===== config.mk =====
export PLATFORM = asap7
export DESIGN_NAME = pong_ball_engine
export DESIGN_NICKNAME = d
export VERILOG_FILES = /design/src/rtl/pong_ball_engine.sv
export SDC_FILE = /design/constraint.sdc
export NUM_CORES = 1
export LEC_CHECK = 0
export ABC_AREA = 1
export BUFFER_PORTS_ARGS = -buffer_cell BUFx3_ASAP7_75t_R
export CORE_ASPECT_RATIO = 0.5
export CORE_MARGIN = 2
export CORE_UTILIZATION = 30
export CORNER = WC
export DETAILED_ROUTE_END_ITERATION = 12
export HOLD_SLACK_MARGIN = 15.0
export PLACE_DENSITY = 0.6
export SYNTH_ARGS = -nofsm -noshare
export SYNTH_HDL_FRONTEND = slang
export SYNTH_SLANG_ARGS = --single-unit

===== constraint.sdc =====
# times in ps, capacitances in fF
create_clock -name clk -period 538 [get_ports clk]
set_input_delay 80.7 -clock clk [delete_from_list [all_inputs] [get_ports clk]]
set_output_delay 80.7 -clock clk [all_outputs]
set_load 2 [all_outputs]

===== src/rtl/pong_ball_engine.sv =====
// pong_ball_engine
//   Pixel source for the sync/blanking stage. Owns ball motion, paddle and wall
//   bounces, serve timing and miss detection. Ball and paddle state change only
//   on the single per-frame tick (hc==0, vc==VACTIVE), so a visible frame never tears.
// Ports
//   clk, rst_n        pixel clock, synchronous active-low reset
//   hc, vc            pixel counters from the sync stage
//   pad_l_y, pad_r_y  paddle top rows; sampled and clamped on tick
//   rout/gout/bout    registered colour, one clock behind hc/vc
//   score_l, score_r  one-clock pulse while the FSM sits in SCORED
module pong_ball_engine #(
  parameter int HACTIVE      = 640,
  parameter int VACTIVE      = 480,
  parameter int BALL_SIZE    = 8,
  parameter int BALL_SPEED   = 2,
  parameter int PADDLE_W     = 8,
  parameter int PADDLE_H     = 64,
  parameter int PADDLE_LX    = 32,
  parameter int PADDLE_RX    = 600,
  parameter int SERVE_FRAMES = 60
) (
  input  logic        clk,
  input  logic        rst_n,
  input  logic [10:0] hc,
  input  logic [10:0] vc,
  input  logic [10:0] pad_l_y,
  input  logic [10:0] pad_r_y,
  output logic [7:0]  rout,
  output logic [7:0]  gout,
  output logic [7:0]  bout,
  output logic        score_l,
  output logic        score_r
);
  // 12-bit working width keeps x+SPEED+SIZE and pad+PADDLE_H from wrapping.
  localparam logic [11:0] L_HA     = 12'(HACTIVE);
  localparam logic [11:0] L_VA     = 12'(VACTIVE);
  localparam logic [11:0] L_BS     = 12'(BALL_SIZE);
  localparam logic [11:0] L_SP     = 12'(BALL_SPEED);
  localparam logic [11:0] L_PW     = 12'(PADDLE_W);
  localparam logic [11:0] L_PH     = 12'(PADDLE_H);
  localparam logic [11:0] L_LX     = 12'(PADDLE_LX);
  localparam logic [11:0] L_RX     = 12'(PADDLE_RX);
  localparam logic [11:0] L_CX     = 12'((HACTIVE - BALL_SIZE) / 2);
  localparam logic [11:0] L_CY     = 12'((VACTIVE - BALL_SIZE) / 2);
  localparam logic [11:0] L_YMAX   = 12'(VACTIVE - BALL_SIZE);
  localparam logic [11:0] L_PMAX   = 12'(VACTIVE - PADDLE_H);
  localparam logic [11:0] L_FACE_L = 12'(PADDLE_LX + PADDLE_W);
  localparam logic [11:0] L_FACE_R = 12'(PADDLE_RX - BALL_SIZE);
  localparam logic [11:0] L_NET0   = 12'(HACTIVE / 2 - 1);
  localparam logic [11:0] L_NET1   = 12'(HACTIVE / 2);
  localparam int          CW       = $clog2(SERVE_FRAMES + 1);
  localparam logic [CW-1:0] L_SLAST = CW'(SERVE_FRAMES - 1);

  typedef enum logic [1:0] {S_SERVE, S_PLAY, S_SCORED} state_t;

  state_t        r_state, w_state_nxt;
  logic [11:0]   r_bx, r_by, r_pl, r_pr;
  logic          r_dx_left, r_dy_up;
  logic [CW-1:0] r_serve_cnt;
  logic [23:0]   r_rgb;
  logic          r_score_l, r_score_r;

  logic [11:0] w_hc, w_vc, w_pl_c, w_pr_c, w_bx_nxt, w_by_nxt;
  logic        w_tick, w_ovl_l, w_ovl_r, w_dx_nxt, w_dy_nxt, w_miss_l, w_miss_r;
  logic        w_serve_tick, w_play_tick, w_recentre;
  logic        w_active, w_in_ball, w_in_pad, w_in_net;
  logic [23:0] w_rgb;

  assign w_hc   = {1'b0, hc};
  assign w_vc   = {1'b0, vc};
  assign w_tick = (w_hc == 12'd0) && (w_vc == L_VA);
  assign w_pl_c = ({1'b0, pad_l_y} > L_PMAX) ? L_PMAX : {1'b0, pad_l_y};
  assign w_pr_c = ({1'b0, pad_r_y} > L_PMAX) ? L_PMAX : {1'b0, pad_r_y};

  // Collision uses the paddle value being sampled on this tick and the pre-move ball y.
  assign w_ovl_l = (r_by + L_BS > w_pl_c) && (r_by < w_pl_c + L_PH);
  assign w_ovl_r = (r_by + L_BS > w_pr_c) && (r_by < w_pr_c + L_PH);

  always_comb begin
    w_by_nxt = r_by;
    w_dy_nxt = r_dy_up;
    if (r_dy_up) begin
      if (r_by < L_SP) begin
        w_by_nxt = '0;
        w_dy_nxt = 1'b0;
      end else begin
        w_by_nxt = r_by - L_SP;
      end
    end else if (r_by + L_SP + L_BS >= L_VA) begin
      w_by_nxt = L_YMAX;
      w_dy_nxt = 1'b1;
    end else begin
      w_by_nxt = r_by + L_SP;
    end
  end

  // A miss leaves x where it was; the ball is recentred on leaving SCORED.
  always_comb begin
    w_bx_nxt = r_bx;
    w_dx_nxt = r_dx_left;
    w_miss_l = 1'b0;
    w_miss_r = 1'b0;
    if (r_dx_left) begin
      if ((r_bx >= L_FACE_L) && (r_bx - L_SP < L_FACE_L) && w_ovl_l) begin
        w_bx_nxt = L_FACE_L;
        w_dx_nxt = 1'b0;
      end else if (r_bx < L_SP) begin
        w_miss_l = 1'b1;
      end else begin
        w_bx_nxt = r_bx - L_SP;
      end
    end else begin
      if ((r_bx <= L_FACE_R) && (r_bx + L_SP > L_FACE_R) && w_ovl_r) begin
        w_bx_nxt = L_FACE_R;
        w_dx_nxt = 1'b1;
      end else if (r_bx + L_SP + L_BS > L_HA) begin
        w_miss_r = 1'b1;
      end else begin
        w_bx_nxt = r_bx + L_SP;
      end
    end
  end

  // FSM: state register
  always_ff @(posedge clk) begin
    if (!rst_n) r_state <= S_SERVE;
    else        r_state <= w_state_nxt;
  end

  // FSM: next state
  always_comb begin
    w_state_nxt = r_state;
    case (r_state)
      S_SERVE:  if (w_tick && (r_serve_cnt == L_SLAST)) w_state_nxt = S_PLAY;
      S_PLAY:   if (w_tick && (w_miss_l || w_miss_r))   w_state_nxt = S_SCORED;
      S_SCORED: w_state_nxt = S_SERVE;
      default:  w_state_nxt = S_SERVE;
    endcase
  end

  // FSM: outputs
  always_comb begin
    w_serve_tick = (r_state == S_SERVE) && w_tick;
    w_play_tick  = (r_state == S_PLAY) && w_tick;
    w_recentre   = (r_state == S_SCORED);
  end

  always_ff @(posedge clk) begin
    if (!rst_n) begin
      r_bx        <= L_CX;
      r_by        <= L_CY;
      r_dx_left   <= 1'b0;
      r_dy_up     <= 1'b0;
      r_serve_cnt <= '0;
      r_pl        <= '0;
      r_pr        <= '0;
    end else if (w_recentre) begin
      // Serve toward the side that conceded: right scored means ball left via the left.
      r_bx        <= L_CX;
      r_by        <= L_CY;
      r_dx_left   <= r_score_r;
      r_serve_cnt <= '0;
    end else if (w_tick) begin
      r_pl <= w_pl_c;
      r_pr <= w_pr_c;
      if (w_serve_tick && (r_serve_cnt != L_SLAST)) r_serve_cnt <= r_serve_cnt + 1'b1;
      if (w_play_tick) begin
        r_bx      <= w_bx_nxt;
        r_by      <= w_by_nxt;
        r_dx_left <= w_dx_nxt;
        r_dy_up   <= w_dy_nxt;
      end
    end
  end

  always_ff @(posedge clk) begin
    if (!rst_n) begin
      r_score_l <= 1'b0;
      r_score_r <= 1'b0;
    end else begin
      r_score_l <= w_play_tick && w_miss_r;
      r_score_r <= w_play_tick && w_miss_l;
    end
  end

  assign w_active  = (w_hc < L_HA) && (w_vc < L_VA);
  assign w_in_ball = (w_hc >= r_bx) && (w_hc < r_bx + L_BS) && (w_vc >= r_by) && (w_vc < r_by + L_BS);
  assign w_in_pad  = ((w_hc >= L_LX) && (w_hc < L_LX + L_PW) && (w_vc >= r_pl) && (w_vc < r_pl + L_PH)) ||
                     ((w_hc >= L_RX) && (w_hc < L_RX + L_PW) && (w_vc >= r_pr) && (w_vc < r_pr + L_PH));
  assign w_in_net  = ((w_hc == L_NET0) || (w_hc == L_NET1)) && !vc[3];

  always_comb begin
    w_rgb = 24'h000000;
    if (!w_active)                 w_rgb = 24'h000000;
    else if (w_in_ball || w_in_pad) w_rgb = 24'hFFFFFF;
    else if (w_in_net)             w_rgb = 24'h808080;
  end

  always_ff @(posedge clk) begin
    if (!rst_n) r_rgb <= '0;
    else        r_rgb <= w_rgb;
  end

  assign {rout, gout, bout} = r_rgb;
  assign score_l = r_score_l;
  assign score_r = r_score_r;
endmodule

# --- After elaboration in Yosys (flattened, before gate mapping) ---
# Index checks and enable logic that the tools add are counted.
word_totals:
  ff_bits: 84
  in_bits: 46
  output_inout_bits: 26
  elab_cells: 138
op_classes:
  add_sub_neg: 13
  order_cmp: 28
  eq_ne: 11
  muxes: 30
  bitwise_logic: 2
  n_reduce_logical: 43
op_table:
  columns: ["cell", "n"]
  rows:
  - ["12-bit 2-to-1 mux", 8]
  - ["12-bit by 4-bit adder with 12-bit output, second input constant", 4]
  - ["11-bit by 12-bit >= comparator with 1-bit output", 4]
  - ["11-bit by 12-bit < comparator with 1-bit output", 4]
  - ["24-bit 2-to-1 mux", 2]
  - ["11-bit by 9-bit equality test with 1-bit output, second input constant", 3]
  - ["1-bit logical AND", 25]
  - ["11-bit by 7-bit adder with 12-bit output, second input constant", 2]
  - ["12-bit by 2-bit adder with 12-bit output, second input constant", 2]
  - ["12-bit by 7-bit adder with 12-bit output, second input constant", 2]
  - ["12-bit by 10-bit > comparator with 1-bit output, second input constant", 2]
  - ["12-bit by 11-bit > comparator with 1-bit output", 2]
  - ["12-bit < comparator", 2]
  - ["12-bit by 2-bit < comparator with 1-bit output, second input constant", 2]
  - ["12-bit by 2-bit subtractor with 12-bit output, second input constant", 2]
  - ["11-bit by 9-bit > comparator with 1-bit output, second input constant", 2]
  - ["11-bit by 10-bit < comparator with 1-bit output, second input constant", 2]
  - ["11-bit 2-to-1 mux", 2]
  - ["1-bit 2-to-1 mux", 15]
  - ["12-bit by 6-bit >= comparator with 1-bit output, second input constant", 1]
  - ["12-bit by 9-bit >= comparator with 1-bit output, second input constant", 1]
  - ["12-bit by 10-bit less-or-equal comparator with 1-bit output, second input constant", 1]
  - ["12-bit logical NOT", 1]
  - ["12-bit by 6-bit < comparator with 1-bit output, second input constant", 1]
  - ["22 further kinds", 35]

# --- Depth between registers and ports, before layout ---
depth:
  depth_word: 12
  mapped_depth: 17
  mapped_depth_nobuf: 16

# --- Worst setup path after synthesis ---
# Ideal clock, no wire load.
synth_timing:
  path_kind: "reg2reg"
  startpoint: "register r_bx[4]"
  endpoint: "register r_bx[2]"
  setup_time_ps: 30.0
  t_arrival_ps: 555.2
  required_ps: 508.0
  setup_slack_ps: -47.2
  stages_incl_launch_ff: 18
  n_path_buf: 2
  synth_period_minus_slack_ps: 585.2
  path_cell_list: "DFFHQNx1 BUFx12f NOR2x2 NAND2x2 NOR2x2 NAND2x2 NOR2x2 NAND2x1 NOR2x1 OAI21x1 NAND2x1 NOR2x1 AND3x4 OAI21x1 NOR2x2 BUFx12f OAI21x1 OAI21x1"
synth_via:
  elab_chain_len: 6
  word_cells_on_any_way: 19
  cone_classes: "3 x add/sub; 6 x order compare; 2 x eq/ne; 3 x mux; 5 x reduce/logical"
synth_rtl:
  columns: ["element", "line", "text"]
  rows:
  - ["from (decl)", "57", "logic [11:0] r_bx, r_by, r_pl, r_pr;"]
  - ["from (signal assigned)", "168", "r_bx <= w_bx_nxt;"]
  - ["parallel branches: the longest is 6 deep, another holds 12-bit by 2-bit adder with 12-bit output", null, null]
# Several ways; the timed one is not identified.
# A chain may end at the register's enable or synchronous reset.

# --- Final worst setup path ---
layout_timing:
  startpoint: "register r_bx[4]"
  endpoint: "register r_bx[11]"
layout_via:
  elab_chain_len: 6
  word_cells_on_any_way: 21
  cone_classes: "3 x add/sub; 6 x order compare; 2 x eq/ne; 5 x mux; 5 x reduce/logical"
layout_rtl:
  columns: ["element"]
  rows:
  - ["parallel branches: the longest is 6 deep, another holds 12-bit by 2-bit adder with 12-bit output"]
# Several ways; the timed one is not identified. The select of a mux whose other input is x is not followed.

==> summary.md <==
| Metric | Value |
|---|---|
| Routed wire per std cell | `between 2 and 2.5 um` |
| Reg-to-reg endpoint | `r_bx[11]$_SDFFE_PP0P_` |
| CTS tree | `done` |
| Gate power share | `0.246` |
| Total GRT Usage | `0.0639` |
| # IOs | `72` |
| Maximum fanout along the worst path | `9` |
| Mapped cell area | `101 um2` |
| Final min period | `574 ps` |
| WHS Path Cells | `4` |
| Die height | `around 17 um` |
| Final setup viols | `18` |
| Setup repair after global routing missed its margin | `yes` |
| Post-Syn Area per Cell | `0.106 um2` |
| 1st-pass router iterations | `4` |
| Final Util | `0.384` |
| Hpwl dp | `2.28 mm` |
| Initial Util | `0.307` |
| Hold endpoint | `r_rgb[15]$_SDFF_PN0_` |
| Total detailed-routing wirelength | `2.70 mm` |
| Fillers | `1,694` |
| Critical path type | `register to register` |
| Antenna diodes | `0` |
| R2r setup slk | `-36 ps` |
| Largest area contributor in the netlist | `DFFHQNx1` |
| DP Area | `121 um2` |
| Multi-input combinational cell area | `approximately 75 um2` |
| Endpoints failing hold | `0` |
| GP Congestion | `0.583` |
| Hold slack | `61.5 ps` |
| Layout area overhead | `24.9%` |
| Max VDD drop | `1.10 mV` |
| Hold path startpoint | `vc[10]` |
| Reg2Reg Depth | `12` |
| DRC viols | `0` |
| Fmax | `1740 MHz` |
| Critical path endpoint category | `register` |
| Pint | `0.160 mW` |
| Critical-path top delay cell | `DFFHQNx1` |
| Core area | `328 um2` |
| TritonCTS Buffers | `5` |
| Status | `finished with violations` |
| Highest metal used | `M5` |
| Largest net degree at the start of global routing | `22` |
| Net Sw Frac | `0.284` |
| Clock Power Share | `0.342` |
| DRT M2 WL | `990 um` |
| Type of the worst min-delay path | `input pin to register` |
| Register area share after synthesis | `0.156` |
| Cell area after layout | `126 um2` |
| Nets | `1,236` |
| LEAKAGE | `1950 nW` |
| FP Rows | `between 40 and 50` |
| Vias per inst | `approximately 6.8` |
| Yosys cell types | `42` |
| Die area | `507 um2` |
| Wire length on M4 | `190 um` |
| CTS Buffer Depth | `2` |
| Pwr dens | `1800 nW/um2` |
| Fin worst setup slack | `-36.3 ps` |
| Post-DRT Antenna Nets | `0` |
| Top FF cell, synth | `DFFHQNx1` |
| Seq pwr share | `0.412` |
| Number of H-tree levels | `2` |
| TNS Setup | `-384 ps` |
| Seq cells post-synth | `54` |
| Reg clk slew, reported paths | `~32 ps` |
| Clk sinks | `54` |
| Worst-Skew Late Latency | `76 ps` |
| Slew @ Worst Pin | `between 200 and 250 ps` |
| Final Max Tran Viols | `0` |
| Critical Path Start Type | `register` |
| Total number of vias | `about 8.9k` |
| Area share of the leading cell type in the synthesized netlist | `0.156` |
| R2R Path Start | `r_bx[4]$_SDFFE_PP1P_` |
| Most frequent cells in the layout | `183 x BUFx2, 131 x INVx1, 101 x NOR2x1` |
| Final period utilization | `1.07` |
| Skew final | `6.52 ps` |
| Mapped Nets | `994` |
| Register area | `15.7 um2` |
| Gr ovfl total | `0` |
| Critical-path cell list | `BUFx2, OR4x1, NOR2x1, XOR2x2, NAND2x1, OAI21x1, AO21x1, OAI21x1, NOR2x2, INVx4, NOR2x1, AOI211x1` |
| Global-route wire length before repair | `between 4 and 5 mm` |
| Routed length on M3 | `~1.5 mm` |
| Number of global-route vias before repair | `8,426` |
| Main area contributors after synthesis | `DFFHQNx1 16%, NOR2x1 9.0%, NAND2x1 8.1%` |
| Async set-reset flop share out of synthesis | `0` |
| Share of layout cells above drive strength 1 | `0.435` |
| MaxCap Viol Count | `0` |
| Slowest stage delay, CP | `98 ps` |
| CP bufs+invs | `2` |
| Initial drt markers | `118` |
| Data required time at the worst endpoint | `around 600 ps` |
| Chip Width | `29.9 um` |
| PortBufs | `71` |
| CTS root buffer | `BUFx8` |
| Sw Pwr | `0.0644 mW` |
| Critical Path AT | `623 ps` |
| Relative slew slack | `0.352` |
| CP delay by family, top | `simple AND/OR/NAND/NOR gates` |
| Commonest non-fill, non-tap cell in the layout | `BUFx2` |
| Post-synthesis instance total | `948` |
| Ys Warns | `1` |
| Violated checks | `negative setup slack` |
[registers in the layout, indices dropped and copies added, names as in the netlist]
name         flops
r_dx_left        1
r_pr             9
r_bx            11
score_r          1
r_state          2
r_dy_up          1
r_rgb            2
r_serve_cnt      6
r_pl             9
score_l          1
r_by            11
[cell families (layout without fill, tap and decap cells)]
| logic type | after synthesis | in the layout | synth area share |
|---|---|---|---|
| DFF | 54 | 54 | 0.156 |
| buffers and inverters | 206 | 447 | 0.119 |
| adders and majority gates | 16 | 16 | 0.0209 |
| xor gates and xnor gates | 38 | 38 | 0.0608 |
| and+or+nand+nor | 354 | 356 | 0.336 |
| AOI/OAI and AO/OA | 280 | 280 | 0.307 |
[metrics by stage]
stage          setup slack (ps)  instances  total power [mW]
2_1_floorplan             -42.3        948             0.132
3_3_place_gp              -37.1       1277             0.152
3_5_place_dp              -41.9       1277             0.152
4_1_cts                   -31.0       1300             0.226
5_1_grt                   -61.7       1309             0.232
6_report                  -36.3       1309             0.227
[final cells by class]
cell class,instances,area share
Clock buffer,7,0.0110
Clock inverter,1,0.000580
Inverter,146,0.0532
Multi-Input combinational cell,690,0.593
Sequential cell,54,0.125
Tap cell,118,0.0274
Timing Repair Buffer,293,0.190
[Yosys cell counts, drive strengths merged, types with 5 or more instances]
cell type,n
AOI22,14
NAND2,97
NOR3,6
BUF,60
AO21,66
MAJ,16
AOI21,56
AO22,5
NAND3,20
OR3,17
NOR2,107
OA21,61
AND2,51
OAI22,5
XOR2,32
XNOR2,6
AND3,36
DFFHQN,54
OR5,5
OAI21,52
OR4,6
OA211,9
INV,146
[worst reg2reg max path, stage delays in order (launching register included)]
cell and delay (ps):
DFFHQNx1 98, BUFx2 63, OR4x1 67, NOR2x1 22, XOR2x2 48, NAND2x1 29, OAI21x1 21, AO21x1 41
OAI21x1 40, NOR2x2 46, INVx4 30, NOR2x1 22, AOI211x1 22
[layer usage]
layer | vias to the layer above | global-route usage
M1 | 3588 | -
M2 | 4843 | 0.133
M3 | 431 | 0.148
M4 | 78 | 0.0115
M5 | 0 | 0.0118
M6 | 0 | 0
M7 | - | 0
[worst max-delay path by stage]
stage                               startpoint                     to  slack [ps]  depth (start not counted)
after floorplan           r_bx[4]$_SDFFE_PP1P_   r_bx[2]$_SDFFE_PP1P_         -42                         17
after global routing      r_bx[3]$_SDFFE_PP1P_   r_bx[6]$_SDFFE_PP0P_         -62                         16
after CTS                 r_bx[3]$_SDFFE_PP1P_   r_bx[6]$_SDFFE_PP0P_         -31                         16
after global placement    r_by[3]$_SDFFE_PP1P_   r_bx[2]$_SDFFE_PP1P_         -37                         15
after detailed placement  r_by[3]$_SDFFE_PP1P_   r_bx[2]$_SDFFE_PP1P_         -42                         15
final                     r_bx[4]$_SDFFE_PP1P_  r_bx[11]$_SDFFE_PP0P_         -36                         12
[repair_timing]
| action | 4_1_cts | 5_1_grt |
|---|---|---|
| setup buffers | 13 | 9 |
| gates resized for setup | 24 | 14 |
| cloned | 2 | 0 |
| hold buffers | 0 | 0 |
| pin swaps | 27 | 37 |
| endpoints found under the setup margin | 26 | 28 |
[power by group through the flow]
stage                     registers, mW  clock network (mW)  logic (mW)
final                            0.0933              0.0776      0.0557
after global routing             0.0933              0.0804      0.0583
after CTS                        0.0934              0.0774      0.0556
after detailed placement         0.0970                   0      0.0553
after global placement           0.0970                   0      0.0548
after floorplan                  0.0970                   0      0.0350
(Power assumes the default switching activity.)
